`src/rtl/mem_access_stage_pkg.sv`:
```
// Shared types and constants for the MEM-stage data memory controller.
// Funct3 encodings, FSM state type and the alignment check.
package rv_mem_pkg;

    localparam int STATE_W = 2;

    localparam logic [2:0] F3_LB  = 3'b000;
    localparam logic [2:0] F3_LH  = 3'b001;
    localparam logic [2:0] F3_LW  = 3'b010;
    localparam logic [2:0] F3_LBU = 3'b100;
    localparam logic [2:0] F3_LHU = 3'b101;

    typedef enum logic [STATE_W-1:0] {
        IDLE,
        WAIT,
        DONE
    } state_t;

    // Unsupported encodings are reported as misaligned so they never reach the bus.
    function automatic logic misaligned(input logic [2:0] f3,
                                        input logic [1:0] a);
        logic m;
        case (f3)
            F3_LB, F3_LBU: m = 1'b0;
            F3_LH, F3_LHU: m = a[0];
            F3_LW:         m = (a != 2'b00);
            default:       m = 1'b1;
        endcase
        return m;
    endfunction

endpackage

```
`src/rtl/mem_access_stage_if.sv`:
```
// Data memory req/ack bus between the MEM stage and the data memory.
// The stage is the master; the memory answers with a one-cycle ack.
interface mem_access_stage_if;

    logic        dmem_req;
    logic        dmem_we;
    logic [31:0] dmem_addr;
    logic [31:0] dmem_wdata;
    logic [3:0]  dmem_be;
    logic        dmem_ack;
    logic [31:0] dmem_rdata;

    modport master (
        output dmem_req, dmem_we, dmem_addr, dmem_wdata, dmem_be,
        input  dmem_ack, dmem_rdata
    );

    modport slave (
        input  dmem_req, dmem_we, dmem_addr, dmem_wdata, dmem_be,
        output dmem_ack, dmem_rdata
    );

endinterface

```
`src/rtl/mem_access_stage_align.sv`:
```
// Byte-lane steering for stores and lane select plus extension for loads.
// Purely combinational; SB/SH/SW share the LB/LH/LW funct3 encodings.
module load_store_align
    import rv_mem_pkg::*;
(
    input  logic [2:0]  funct3,
    input  logic [1:0]  addr_lo,
    input  logic [31:0] rs2,
    input  logic [31:0] rdata,
    output logic [3:0]  be,
    output logic [31:0] wdata,
    output logic [31:0] ld_data
);

    logic [7:0]  byte_sel;
    logic [15:0] half_sel;

    assign byte_sel = rdata[{addr_lo, 3'b000} +: 8];
    assign half_sel = addr_lo[1] ? rdata[31:16] : rdata[15:0];

    always_comb begin
        be      = 4'b1111;
        wdata   = rs2;
        ld_data = rdata;
        case (funct3)
            F3_LB, F3_LBU: begin
                be      = 4'b0001 << addr_lo;
                wdata   = {4{rs2[7:0]}};
                ld_data = {{24{byte_sel[7] & ~funct3[2]}}, byte_sel};
            end
            F3_LH, F3_LHU: begin
                be      = 4'b0011 << {addr_lo[1], 1'b0};
                wdata   = {2{rs2[15:0]}};
                ld_data = {{16{half_sel[15] & ~funct3[2]}}, half_sel};
            end
            default: ;
        endcase
    end

endmodule

```
`src/rtl/mem_access_stage.sv`:
```
// MEM-stage controller: issues data memory requests, stalls until ack or
// timeout, and presents aligned load data to the MEM/WB register.
module mem_access_stage
    import rv_mem_pkg::*;
#(
    parameter int TIMEOUT_CYCLES = 16
) (
    input  logic                clk,
    input  logic                reset,
    input  logic                EX_MEM_valid,
    input  logic                EX_MEM_memread,
    input  logic                EX_MEM_memwrite,
    input  logic [2:0]          EX_MEM_funct3,
    input  logic [31:0]         EX_MEM_ALU_result,
    input  logic [31:0]         EX_MEM_rs2_data,
    input  logic [4:0]          EX_MEM_rd,
    input  logic                EX_MEM_regwrite,
    input  logic                EX_MEM_memtoreg,
    mem_access_stage_if.master  dmem,
    output logic                mem_stall,
    output logic [31:0]         data_mem_read_data,
    output logic                MEM_regwrite,
    output logic [4:0]          MEM_rd,
    output logic                MEM_memtoreg,
    output logic [31:0]         MEM_ALU_result,
    output logic                mem_misalign,
    output logic                mem_bus_err
);

    localparam logic [7:0] TO_LAST = 8'(TIMEOUT_CYCLES - 1);

    state_t      state, state_nxt;
    logic [7:0]  cnt, cnt_nxt;
    logic [31:0] rdata_q, rdata_nxt;
    logic        err_q, err_nxt;
    logic        op, mis;
    logic        stall, misal;
    logic [3:0]  al_be;
    logic [31:0] al_wdata, al_ld;

    assign op  = EX_MEM_valid & (EX_MEM_memread | EX_MEM_memwrite);
    assign mis = misaligned(EX_MEM_funct3, EX_MEM_ALU_result[1:0]);

    load_store_align u_align (
        .funct3  (EX_MEM_funct3),
        .addr_lo (EX_MEM_ALU_result[1:0]),
        .rs2     (EX_MEM_rs2_data),
        .rdata   (dmem.dmem_rdata),
        .be      (al_be),
        .wdata   (al_wdata),
        .ld_data (al_ld)
    );

    always_ff @(posedge clk or posedge reset) begin
        if (reset) begin
            state   <= IDLE;
            cnt     <= '0;
            rdata_q <= '0;
            err_q   <= 1'b0;
        end else begin
            state   <= state_nxt;
            cnt     <= cnt_nxt;
            rdata_q <= rdata_nxt;
            err_q   <= err_nxt;
        end
    end

    always_comb begin
        state_nxt    = state;
        cnt_nxt      = cnt;
        rdata_nxt    = rdata_q;
        err_nxt      = err_q;
        stall        = 1'b0;
        misal        = 1'b0;
        MEM_regwrite = EX_MEM_regwrite;
        unique case (state)
            IDLE: begin
                if (op && !mis) begin
                    stall        = 1'b1;
                    MEM_regwrite = 1'b0;
                    cnt_nxt      = '0;
                    state_nxt    = WAIT;
                end else if (op) begin
                    misal        = 1'b1;
                    MEM_regwrite = 1'b0;
                end
            end
            WAIT: begin
                // MEM/WB keeps loading while stalled, so suppress writeback.
                stall        = 1'b1;
                MEM_regwrite = 1'b0;
                if (dmem.dmem_ack) begin
                    rdata_nxt = al_ld;
                    state_nxt = DONE;
                end else if (cnt == TO_LAST) begin
                    err_nxt   = 1'b1;
                    rdata_nxt = '0;
                    state_nxt = DONE;
                end else begin
                    cnt_nxt = cnt + 8'd1;
                end
            end
            DONE: begin
                MEM_regwrite = EX_MEM_regwrite & ~err_q;
                err_nxt      = 1'b0;
                state_nxt    = IDLE;
            end
            default: state_nxt = IDLE;
        endcase
    end

    // EX/MEM is frozen by the stall, so the bus fields stay stable in WAIT.
    assign dmem.dmem_req   = (state == WAIT) & ~reset;
    assign dmem.dmem_we    = EX_MEM_memwrite;
    assign dmem.dmem_addr  = {EX_MEM_ALU_result[31:2], 2'b00};
    assign dmem.dmem_wdata = al_wdata;
    assign dmem.dmem_be    = EX_MEM_memwrite ? al_be : 4'b1111;

    assign mem_stall          = stall & ~reset;
    assign mem_misalign       = misal & ~reset;
    assign mem_bus_err        = err_q;
    assign data_mem_read_data = rdata_q;
    assign MEM_rd             = EX_MEM_rd;
    assign MEM_memtoreg       = EX_MEM_memtoreg;
    assign MEM_ALU_result     = EX_MEM_ALU_result;

endmodule

```
`src/flat_wrapper.sv`:
```
// flat-port wrapper written by rule: the top's interface ports become plain ports
module mem_access_stage_flat import rv_mem_pkg::*;
#(
    parameter int TIMEOUT_CYCLES = 16
)
  (clk, reset, EX_MEM_valid, EX_MEM_memread, EX_MEM_memwrite, EX_MEM_funct3, EX_MEM_ALU_result, EX_MEM_rs2_data, EX_MEM_rd, EX_MEM_regwrite, EX_MEM_memtoreg, mem_stall, data_mem_read_data, MEM_regwrite, MEM_rd, MEM_memtoreg, MEM_ALU_result, mem_misalign, mem_bus_err, dmem_dmem_req, dmem_dmem_we, dmem_dmem_addr, dmem_dmem_wdata, dmem_dmem_be, dmem_dmem_ack, dmem_dmem_rdata);
  mem_access_stage_if dmem_i ();
  input  logic clk;
  input  logic reset;
  input  logic EX_MEM_valid;
  input  logic EX_MEM_memread;
  input  logic EX_MEM_memwrite;
  input  logic [2:0] EX_MEM_funct3;
  input  logic [31:0] EX_MEM_ALU_result;
  input  logic [31:0] EX_MEM_rs2_data;
  input  logic [4:0] EX_MEM_rd;
  input  logic EX_MEM_regwrite;
  input  logic EX_MEM_memtoreg;
  output logic mem_stall;
  output logic [31:0] data_mem_read_data;
  output logic MEM_regwrite;
  output logic [4:0] MEM_rd;
  output logic MEM_memtoreg;
  output logic [31:0] MEM_ALU_result;
  output logic mem_misalign;
  output logic mem_bus_err;
  output wire logic [$bits(dmem_i.dmem_req)-1:0] dmem_dmem_req;
  output wire logic [$bits(dmem_i.dmem_we)-1:0] dmem_dmem_we;
  output wire logic [$bits(dmem_i.dmem_addr)-1:0] dmem_dmem_addr;
  output wire logic [$bits(dmem_i.dmem_wdata)-1:0] dmem_dmem_wdata;
  output wire logic [$bits(dmem_i.dmem_be)-1:0] dmem_dmem_be;
  input wire logic [$bits(dmem_i.dmem_ack)-1:0] dmem_dmem_ack;
  input wire logic [$bits(dmem_i.dmem_rdata)-1:0] dmem_dmem_rdata;
  assign dmem_dmem_req = dmem_i.dmem_req;
  assign dmem_dmem_we = dmem_i.dmem_we;
  assign dmem_dmem_addr = dmem_i.dmem_addr;
  assign dmem_dmem_wdata = dmem_i.dmem_wdata;
  assign dmem_dmem_be = dmem_i.dmem_be;
  assign dmem_i.dmem_ack = dmem_dmem_ack;
  assign dmem_i.dmem_rdata = dmem_dmem_rdata;
  mem_access_stage #(.TIMEOUT_CYCLES(TIMEOUT_CYCLES)) u_core (.clk(clk), .reset(reset), .EX_MEM_valid(EX_MEM_valid), .EX_MEM_memread(EX_MEM_memread), .EX_MEM_memwrite(EX_MEM_memwrite), .EX_MEM_funct3(EX_MEM_funct3), .EX_MEM_ALU_result(EX_MEM_ALU_result), .EX_MEM_rs2_data(EX_MEM_rs2_data), .EX_MEM_rd(EX_MEM_rd), .EX_MEM_regwrite(EX_MEM_regwrite), .EX_MEM_memtoreg(EX_MEM_memtoreg), .dmem(dmem_i), .mem_stall(mem_stall), .data_mem_read_data(data_mem_read_data), .MEM_regwrite(MEM_regwrite), .MEM_rd(MEM_rd), .MEM_memtoreg(MEM_memtoreg), .MEM_ALU_result(MEM_ALU_result), .mem_misalign(mem_misalign), .mem_bus_err(mem_bus_err));
endmodule
```
`config.mk`:
```
export PLATFORM = asap7
export DESIGN_NAME = mem_access_stage_flat
export DESIGN_NICKNAME = d
export VERILOG_FILES = /design/src/rtl/mem_access_stage_pkg.sv /design/src/rtl/mem_access_stage_if.sv /design/src/rtl/mem_access_stage_align.sv /design/src/rtl/mem_access_stage.sv /design/src/flat_wrapper.sv
export SDC_FILE = /design/constraint.sdc
export NUM_CORES = 1
export LEC_CHECK = 0
export ABC_AREA = 1
export BUFFER_PORTS_ARGS = -buffer_cell BUFx4_ASAP7_75t_R
export CORE_MARGIN = 1.2
export CORE_UTILIZATION = 40
export CORNER = WC
export DETAILED_ROUTE_END_ITERATION = 8
export GPL_TIMING_DRIVEN = 1
export PLACE_DENSITY = 0.76
export SYNTH_ARGS = -nofsm -noshare
export SYNTH_HDL_FRONTEND = slang
export SYNTH_SLANG_ARGS = --single-unit
```
`constraint.sdc`:
```
# times in ps, capacitances in fF
create_clock -name clk -period 360 [get_ports clk]
set_input_delay 18 -clock clk [delete_from_list [all_inputs] [get_ports clk]]
set_output_delay 18 -clock clk [all_outputs]
set_load 2 [all_outputs]
```
==> results of run 1 <==
==> logic make-up (layout without fill, tap and decap cells) <==
family                    after synthesis  count (layout)  synth area share, %
buffers and inverters                 164             280                19.44
and+or+nand+nor                       123             123                20.06
xor gates and xnor gates                2               2               0.5702
DFF                                    43              43                28.98
other                                   2              45               0.1555
AOI/OAI and AO/OA                     150             150                30.79
==> registers in the layout, indices dropped and copies added, names as in the netlist <==
| signal | flops |
|---|---|
| u_core.mem_bus_err | 1 |
| u_core.data_mem_read_data | 32 |
| u_core.cnt | 8 |
| u_core.state | 2 |
==> Yosys cell counts (all sizes together) <==
cell type	count
AO22	8
DFFASRHQN	43
NAND2	49
NOR2	12
AO221	10
AND5	1
TIEHI	1
AND3	18
OR4	1
OAI21	51
AO21	27
BUF	103
AND2	34
OA211	1
AOI21	32
OR3	3
OR2	1
AND4	3
INV	61
NAND3	1
OA21	14
AOI211	7
XOR2	2
TIELO	1
==> metal layers <==
layer | wire [um] | track usage, % | vias up
M4 | 250 | 6.073 | 126
M5 | 67 | 2.284 | 29
M2 | 489 | 17.01 | 2524
M7 | 0 | 0 | -
M6 | 4 | 0.3636 | 0
M3 | 728 | 17.86 | 371
M1 | - | - | 1776
==> worst reg2reg max path: cells and delay by family (launching register included) <==
family	cells	stage delay [ps]
flops	1	104
compound gates	2	59
simple gates	4	102
buf+inv	3	82
==> cells in the final DEF, fill, tap and decap left out, types with 2 or more instances in the layout <==
cell	Yosys	final
AND2x2	34	34
AND3x1	18	18
AND4x1	2	2
AO21x1	27	27
AO221x1	10	10
AO22x1	8	8
AOI211x1	7	7
AOI21x1	32	32
BUFx12f	0	3
BUFx2	93	46
BUFx3	4	4
BUFx4	0	155
BUFx6f	2	8
DFFASRHQNx1	43	43
INVx1	54	51
INVx2	2	5
INVx3	2	2
NAND2x1	46	42
NAND2x2	3	7
NOR2x1	9	9
NOR2x2	3	3
OA21x2	14	14
OAI21x1	51	51
OR3x1	3	3
TIEHIx1	1	43
TIELOx1	1	2
XOR2x2	2	2
==> final cells by class <==
type | count | area [um^2]
Tap cell | 86 | 2.508
Timing Repair Buffer | 212 | 21.08
Clock buffer | 7 | 0.8894
Sequential cell | 43 | 16.30
Multi-Input combinational cell | 275 | 29.16
Fill cell | 717 | 61.76
Tie cell | 45 | 1.968
Inverter | 61 | 3.003
==> metrics by stage <==
stage          setup TNS [ps]  cells  power, mW  setup WS [ps]  hold slack (ps)
3_3_place_gp                0    702     0.5609          2.099            36.05
6_report               -108.2    729     0.6564         -10.08           0.6971
4_1_cts                -28.48    724     0.6459         -8.538            2.374
2_1_floorplan           -1225    527     0.4330         -36.84            28.43
3_5_place_dp           -30.51    702     0.5651         -6.324            36.05
5_1_grt                -584.4    729     0.6813         -21.79           0.8877
==> what timing repair did <==
action                                 in CTS  in global routing
setup buffers                               5                  5
pin swaps                                   4                  3
setup endpoints to repair                  12                 42
hold buffers                               11                  0
gates resized for setup                     8                 12
endpoints found under the hold margin      17                  0
==> path summary, 6_finish.rpt <==
path | start | end | slack, ps
max | u_core.cnt[1] | u_core.cnt[7] | -10
min in group asynchronous | reset | u_core.cnt[7] | 14
min reg2reg | u_core.data_mem_read_data[7] | u_core.data_mem_read_data[7] | 82
max reg2reg | u_core.cnt[1] | u_core.cnt[7] | -10
max in group asynchronous | reset | u_core.data_mem_read_data[18] | 175
min | dmem_dmem_rdata[2] | u_core.data_mem_read_data[2] | 0.7
==> power groups by stage <==
stage / sequential [mW] / clock [mW] / combinational [mW]
finish: 0.177 / 0.0703 / 0.409
global route: 0.179 / 0.0733 / 0.429
CTS: 0.177 / 0.0704 / 0.398
detailed placement: 0.180 / 0 / 0.385
global placement: 0.180 / 0 / 0.381
floorplan: 0.182 / 0 / 0.251
==> results.json, run 1 <==
{
  "place_area_um2": 71.66,
  "stdcell_area_um2": 74.91,
  "gp_congestion": 0.5748,
  "ant_nets": 0,
  "p_comb_share_pct": 62.3,
  "crit_buf_inv": 3,
  "die_area_um2": 203.3,
  "cp_top_family": "flip-flops",
  "intPower_mw": 0.3916,
  "grt_max_degree": 35,
  "syn_to_final_growth_pct": 33.18,
  "grt_first_pass_wirelength_um": 2360,
  "track_usage_pct": 8.883,
  "path_depth": 9,
  "final_util_pct": 54.81,
  "rows": 43,
  "power.leakage_nw": 882.1,
  "switching_share_pct": 40.20,
  "critPathRequiredTime_ps": 417,
  "dr.first_iter.drc_count": 118,
  "min_period_ps": 370.1,
  "min_path_type": "primary input to flip-flop",
  "drt_wl_total_um": 1541,
  "grt_pass1_vias": 4528,
  "cp-end-kind": "flip-flop",
  "drtPass1Iterations": 4,
  "worstSetupPathType": "flip-flop to flip-flop",
  "path_cells": "NOR2x2 -> NAND2x2 -> INVx4 -> NAND2x2 -> AOI21x1 -> INVx8 -> NAND2x2 -> BUFx6f -> OAI21x1",
  "drv_cap": 0,
  "ys_ff_latch": 43,
  "slew_viol_final": 0,
  "post_drt_wl_per_cell_um": 2.114,
  "drc": 0,
  "coreArea_um2": 136.7,
  "clock_sinks": 43,
  "fin_skew_ps": 7.031,
  "vias": 4826,
  "synth_sequential_area_ratio_pct": 28.98,
  "crit_top_cell": "NAND2x2",
  "crit_arrival_ps": 427,
  "synth_top_area_share_pct": 28.98,
  "viasPerCell": 6.620,
  "failed_checks": "setup timing",
  "p_seq_share_pct": 27.0,
  "clk_pin_slew_ps": 39,
  "p_switching_mw": 0.2638,
  "post-route-period-util_pct": 102.8,
  "setup_slack_ps": -10.08,
  "io_buffers": 151,
  "overflow": 0,
  "clockBufferDepth": 2,
  "hpwlAfterDp_um": 1285,
  "tightest_slew_ps": 230.9,
  "clockRootBuffer": "BUFx4",
  "crit_path_start_kind": "flip-flop",
  "finalHoldViolCount": 0,
  "nNetsFinal": 755,
  "synth_cell_types": 36,
  "ys_top_cells_by_area": "DFFASRHQNx1, BUFx2, OAI21x1",
  "initial_core_util_pct": 41.16,
  "die_y_um": 14.26,
  "postSynthAreaPerCell_um2": 0.1162,
  "rr_worst_depth": 9,
  "slowest_stage": "DFFASRHQNx1",
  "worstPathMaxFanout": 7,
  "outcome": "complete, but fails checks",
  "antenna_cells": 0,
  "synth_area_um2": 56.25,
  "clockPowerShare_pct": 10.7,
  "hold_depth": 4,
  "clk_latency_ps": 81,
  "die_w_um": 14.26,
  "ys_warn_count": 1,
  "drive_above_1_share_pct": 45.41,
  "fmax_mhz": 2702,
  "peakVddDrop_uv": 2819,
  "slew_headroom_pct": 27.85,
  "synth_cells": 484,
  "finalSetupViolations": 27,
  "ioPinCount": 256,
  "numCtsBuffers": 5,
  "powerDensity_nw_per_um2": 8762,
  "cp_slowest_stage_delay_ps": 104,
  "cts_tree": "done",
  "rsz0062_at_grt": "true",
  "htreeDepth": 2,
  "synth_top_area_cell": "DFFASRHQNx1"
}
Power figures use the tool's default switching activity.
==> run 2: changes to the inputs <==
Settings changed: CORE_UTILIZATION 40 to 47, PLACE_DENSITY 0.76 to 0.84, SLEW_MARGIN set to 5.
Clock period 360 ps to 411 ps, I/O delays scaled along.
==> results.json, run 2 (synthesis gave the netlist of run 1 again) <==
{
  "outcome": "completed",
  "cts_tree": "done",
  "drtPass1Iterations": 4,
  "slew_headroom_pct": 32.85,
  "die_y_um": 13.34,
  "rsz0062_at_grt": "false",
  "finalSetupViolations": 0,
  "clock_sinks": 43,
  "nNetsFinal": 734,
  "crit_arrival_ps": 449,
  "dr.first_iter.drc_count": 86,
  "largest_register_ffs": 32,
  "ioPinCount": 256,
  "grt_first_pass_wirelength_um": 2318,
  "critPathRequiredTime_ps": 470,
  "slowest_stage": "DFFASRHQNx1",
  "drt_wl_total_um": 1487,
  "dp.cells": 675,
  "drc": 0,
  "cp_slowest_stage_delay_ps": 112,
  "hpwlAfterDp_um": 1223,
  "crit_path_start_kind": "flip-flop",
  "post-route-period-util_pct": 94.90,
  "fin_cells": 701,
  "power.leakage_nw": 827.8,
  "final_util_pct": 63.32,
  "syn_to_final_growth_pct": 28.67,
  "viasPerCell": 6.728,
  "io_buffers": 151,
  "rr_worst_depth": 9,
  "worstPathMaxFanout": 9,
  "min_period_ps": 390.0,
  "drv_cap": 0,
  "worstSetupPathType": "flip-flop to flip-flop",
  "min_path_type": "primary input to flip-flop",
  "whs_ps": 2.627,
  "finalHoldViolCount": 0,
  "ant_nets": 0,
  "powerDensity_nw_per_um2": 7773,
  "track_usage_pct": 10.03,
  "overflow": 0,
  "place_area_um2": 69.69,
  "clk_latency_ps": 82,
  "rows": 39,
  "initial_core_util_pct": 49.22,
  "tightest_slew_ps": 214.9,
  "path_cells": "NOR2x2 -> NAND2x2 -> INVx4 -> NAND2x2 -> AOI21x1 -> INVx8 -> NAND2x2 -> BUFx6f -> OAI21x1",
  "coreArea_um2": 114.3,
  "drive_above_1_share_pct": 43.02,
  "setup_slack_ps": 20.97,
  "numCtsBuffers": 5,
  "cp_top_family": "flip-flops",
  "clockRootBuffer": "BUFx4",
  "cp-end-kind": "flip-flop",
  "grt_pass1_vias": 4540,
  "grt_max_degree": 32,
  "dp_worst_setup_slack_ps": -1.178,
  "vias": 4716,
  "die_w_um": 13.34,
  "final_common_cell": "BUFx4",
  "path_depth": 9,
  "fin_setup_tns_ps": 0,
  "clk_pin_slew_ps": 38,
  "final_cell_mix": "BUFx4, INVx1, OAI21x1, NAND2x1",
  "fmax_mhz": 2564,
  "clockBufferDepth": 2,
  "gp_congestion": 0.5973,
  "slew_viol_final": 0,
  "post_drt_wl_per_cell_um": 2.121,
  "fin_skew_ps": 5.735,
  "antenna_cells": 0,
  "die_area_um2": 177.9,
  "p_total_mw": 0.5626,
  "crit_buf_inv": 3,
  "hold_depth": 5,
  "nFillCells": 608,
  "peakVddDrop_uv": 4874,
  "stdcell_area_um2": 72.38,
  "htreeDepth": 2,
  "crit_top_cell": "NAND2x2"
}
run 2: cell count changes in the layout (fill, tap and decap cells not counted), sizes merged:
| cell | previous run | this run |
|---|---|---|
| BUF | 219 | 199 |
run 2: worst paths after layout:
check	startpoint	to	slack, ps
worst min register to register	u_core.data_mem_read_data[7]	u_core.data_mem_read_data[7]	88
worst max register to register	u_core.cnt[3]	u_core.cnt[7]	21
worst min-delay path	dmem_dmem_rdata[15]	u_core.data_mem_read_data[15]	3
min in group asynchronous	reset	u_core.mem_bus_err	4
worst max-delay path	u_core.cnt[3]	u_core.cnt[7]	21
max in group asynchronous	reset	u_core.data_mem_read_data[30]	289
run 2: tightest hold or removal path, cell delays in order:
cell and delay, ps:
BUFx4 36, INVx1 15, OAI21x1 14, AOI21x1 14, OAI21x1 13
run 2: repair_timing:
action,in CTS,in global routing
endpoints found under the hold margin,9,0
endpoints found under the setup margin,1,28
hold buffers,11,0
setup buffers,2,5
gates resized for setup,0,3
pin swaps,1,0
run 2: final cells by class:
cell class	instances	area [um^2]	area share, %
well taps	78	2.274	3.143
flip-flops and latches	43	16.30	22.52
inverters	61	3.003	4.150
tie cells	45	1.968	2.720
repair buffers	191	18.78	25.95
clock buffers	8	1.123	1.551
multi-input cells	275	28.93	39.97
run 2: where the power goes:
group	total, mW	switching [mW]	internal, mW
combinational	0.334	0.180	0.153
clock	0.0727	0.0316	0.0411
sequential	0.156	0.0154	0.140
run 2: routing by layer:
metal / up-vias / routed length [um] / GRT usage (%)
M7: - / 0 / 0
M6: 0 / 3 / 0.2436
M2: 2464 / 434 / 18.32
M5: 23 / 64 / 2.966
M1: 1735 / - / -
M3: 370 / 745 / 21.21
M4: 124 / 238 / 6.322
==> run 3: changes to the inputs <==
Clock period 411 ps to 409 ps, I/O delays scaled along.
==> results.json, run 3 (synthesis gave the netlist of run 1 again) <==
{
  "ant_nets": 0,
  "min_period_ps": 397.9,
  "clockPowerShare_pct": 11.4,
  "track_usage_pct": 9.811,
  "stdcell_area_um2": 72.51,
  "setup_slack_ps": 11.11,
  "gp_congestion": 0.6029,
  "peakVddDrop_uv": 4099,
  "numCtsBuffers": 5,
  "rr_startpoint": "u_core.cnt[3]",
  "hpwlAfterDp_um": 1221,
  "clk_latency_ps": 81,
  "io_buffers": 151,
  "ioPinCount": 256,
  "coreArea_um2": 114.3,
  "final_cell_mix": "BUFx4, INVx1, OAI21x1, NAND2x1",
  "whs_ps": 1.694,
  "drive_above_1_share_pct": 43.29,
  "fin_setup_tns_ps": 0,
  "tightest_slew_ps": 219.1,
  "nNetsFinal": 737,
  "dp_worst_setup_slack_ps": -2.419,
  "crit_arrival_ps": 445,
  "clock_sinks": 43,
  "drc": 0,
  "p_total_mw": 0.5580,
  "drt_wl_total_um": 1470,
  "cp_slowest_stage_delay_ps": 111,
  "critPathRequiredTime_ps": 456,
  "antenna_cells": 0,
  "grt_first_pass_wirelength_um": 2277,
  "viasPerCell": 6.692,
  "syn_to_final_growth_pct": 28.90,
  "drv_cap": 0,
  "finalHoldViolCount": 0,
  "place_area_um2": 69.75,
  "grt_max_degree": 43,
  "cts_tree": "done",
  "power.leakage_nw": 830.6,
  "fmax_mhz": 2513,
  "clockBufferDepth": 2,
  "powerDensity_nw_per_um2": 7696,
  "rows": 39,
  "largest_register_ffs": 32,
  "worstSetupPathType": "flip-flop to flip-flop",
  "vias": 4711,
  "final_util_pct": 63.44,
  "crit_path_start_kind": "flip-flop",
  "slew_headroom_pct": 31.53,
  "dp.cells": 676,
  "path_cells": "NOR2x2 -> NAND2x2 -> INVx4 -> NAND2x2 -> AOI21x1 -> INVx8 -> BUFx2 -> NAND2x1 -> OAI21x1",
  "post_drt_wl_per_cell_um": 2.088,
  "cp-end-kind": "flip-flop",
  "worstPathMaxFanout": 10,
  "final_common_cell": "BUFx4",
  "outcome": "completed",
  "slowest_stage": "DFFASRHQNx1",
  "fin_skew_ps": 5.857,
  "drtPass1Iterations": 4,
  "switching_share_pct": 40.72,
  "finalSetupViolations": 0,
  "clockRootBuffer": "BUFx4",
  "slew_viol_final": 0,
  "intPower_mw": 0.3299,
  "die_w_um": 13.34,
  "crit_top_cell": "NAND2x2",
  "min_path_type": "primary input to flip-flop",
  "post-route-period-util_pct": 97.28,
  "min_from": "dmem_dmem_rdata[15]",
  "cp_top_family": "flip-flops",
  "overflow": 0,
  "htreeDepth": 2,
  "crit_buf_inv": 3,
  "die_y_um": 13.34,
  "dr.first_iter.drc_count": 52,
  "grt_pass1_vias": 4590,
  "p_switching_mw": 0.2272,
  "rsz0062_at_grt": "true",
  "p_seq_share_pct": 28.0,
  "clk_pin_slew_ps": 38,
  "initial_core_util_pct": 49.22,
  "fin_cells": 704,
  "die_area_um2": 177.9,
  "p_comb_share_pct": 60.6,
  "cp-startpoint": "u_core.cnt[3]"
}
## run 3: cell count changes in the layout (fill, tap and decap cells not counted)
cell,delta
INVx3,+1
BUFx2,+2
BUFx10,-2
BUFx6f,+1
BUFx8,+1
## run 3: worst paths after layout
path                                                      end  cells after the start  slack [ps]
worst min-delay path            u_core.data_mem_read_data[15]                      5           2
worst max register to register  u_core.data_mem_read_data[27]                      9          11
worst min register to register   u_core.data_mem_read_data[7]                      1          84
worst max-delay path            u_core.data_mem_read_data[27]                      9          11
max in group asynchronous       u_core.data_mem_read_data[18]                      5         276
min in group asynchronous                  u_core.mem_bus_err                      4           4
## run 3: repair_timing
action,CTS,global route
hold buffers,11,0
setup buffers,2,7
pin swaps,1,3
resized for setup,0,4
endpoints found under the setup margin,1,28
endpoints found under the hold margin,9,0
## run 3: layout make-up
cell class / count / area, um^2
fillers: 557 / 41.79
well taps: 78 / 2.274
repair buffers: 194 / 19.07
clock inverters: 1 / 0.07290
flip-flops and latches: 43 / 16.30
inverters: 61 / 3.003
clock buffers: 7 / 0.8894
tie cells: 45 / 1.968
multi-input cells: 275 / 28.93
## run 3: routing by layer
| layer | vias to the layer above | share of wire (%) | wire length [um] | global-route usage, % |
|---|---|---|---|---|
| M7 | - | 0 | 0 | 0 |
| M6 | 0 | 0.20 | 3 | 0.2436 |
| M5 | 23 | 6.0 | 88 | 4.016 |
| M4 | 127 | 16 | 238 | 6.189 |
| M3 | 386 | 47 | 698 | 19.57 |
| M2 | 2434 | 30 | 441 | 18.29 |
| M1 | 1741 | - | - | - |
## run 3: tightest hold or removal path: cells and delay by family
kind / cells / cell delay (ps)
AOI/OAI and AO/OA: 3 / 41
buffers and inverters: 2 / 50
## run 3: power by group through the flow
stage | clock network, mW | logic, mW | registers (mW)
6_report | 0.0638 | 0.338 | 0.156
5_1_grt | 0.0669 | 0.355 | 0.158
4_1_cts | 0.0639 | 0.335 | 0.156
3_5_place_dp | 0 | 0.326 | 0.159
3_3_place_gp | 0 | 0.322 | 0.158
2_1_floorplan | 0 | 0.220 | 0.160
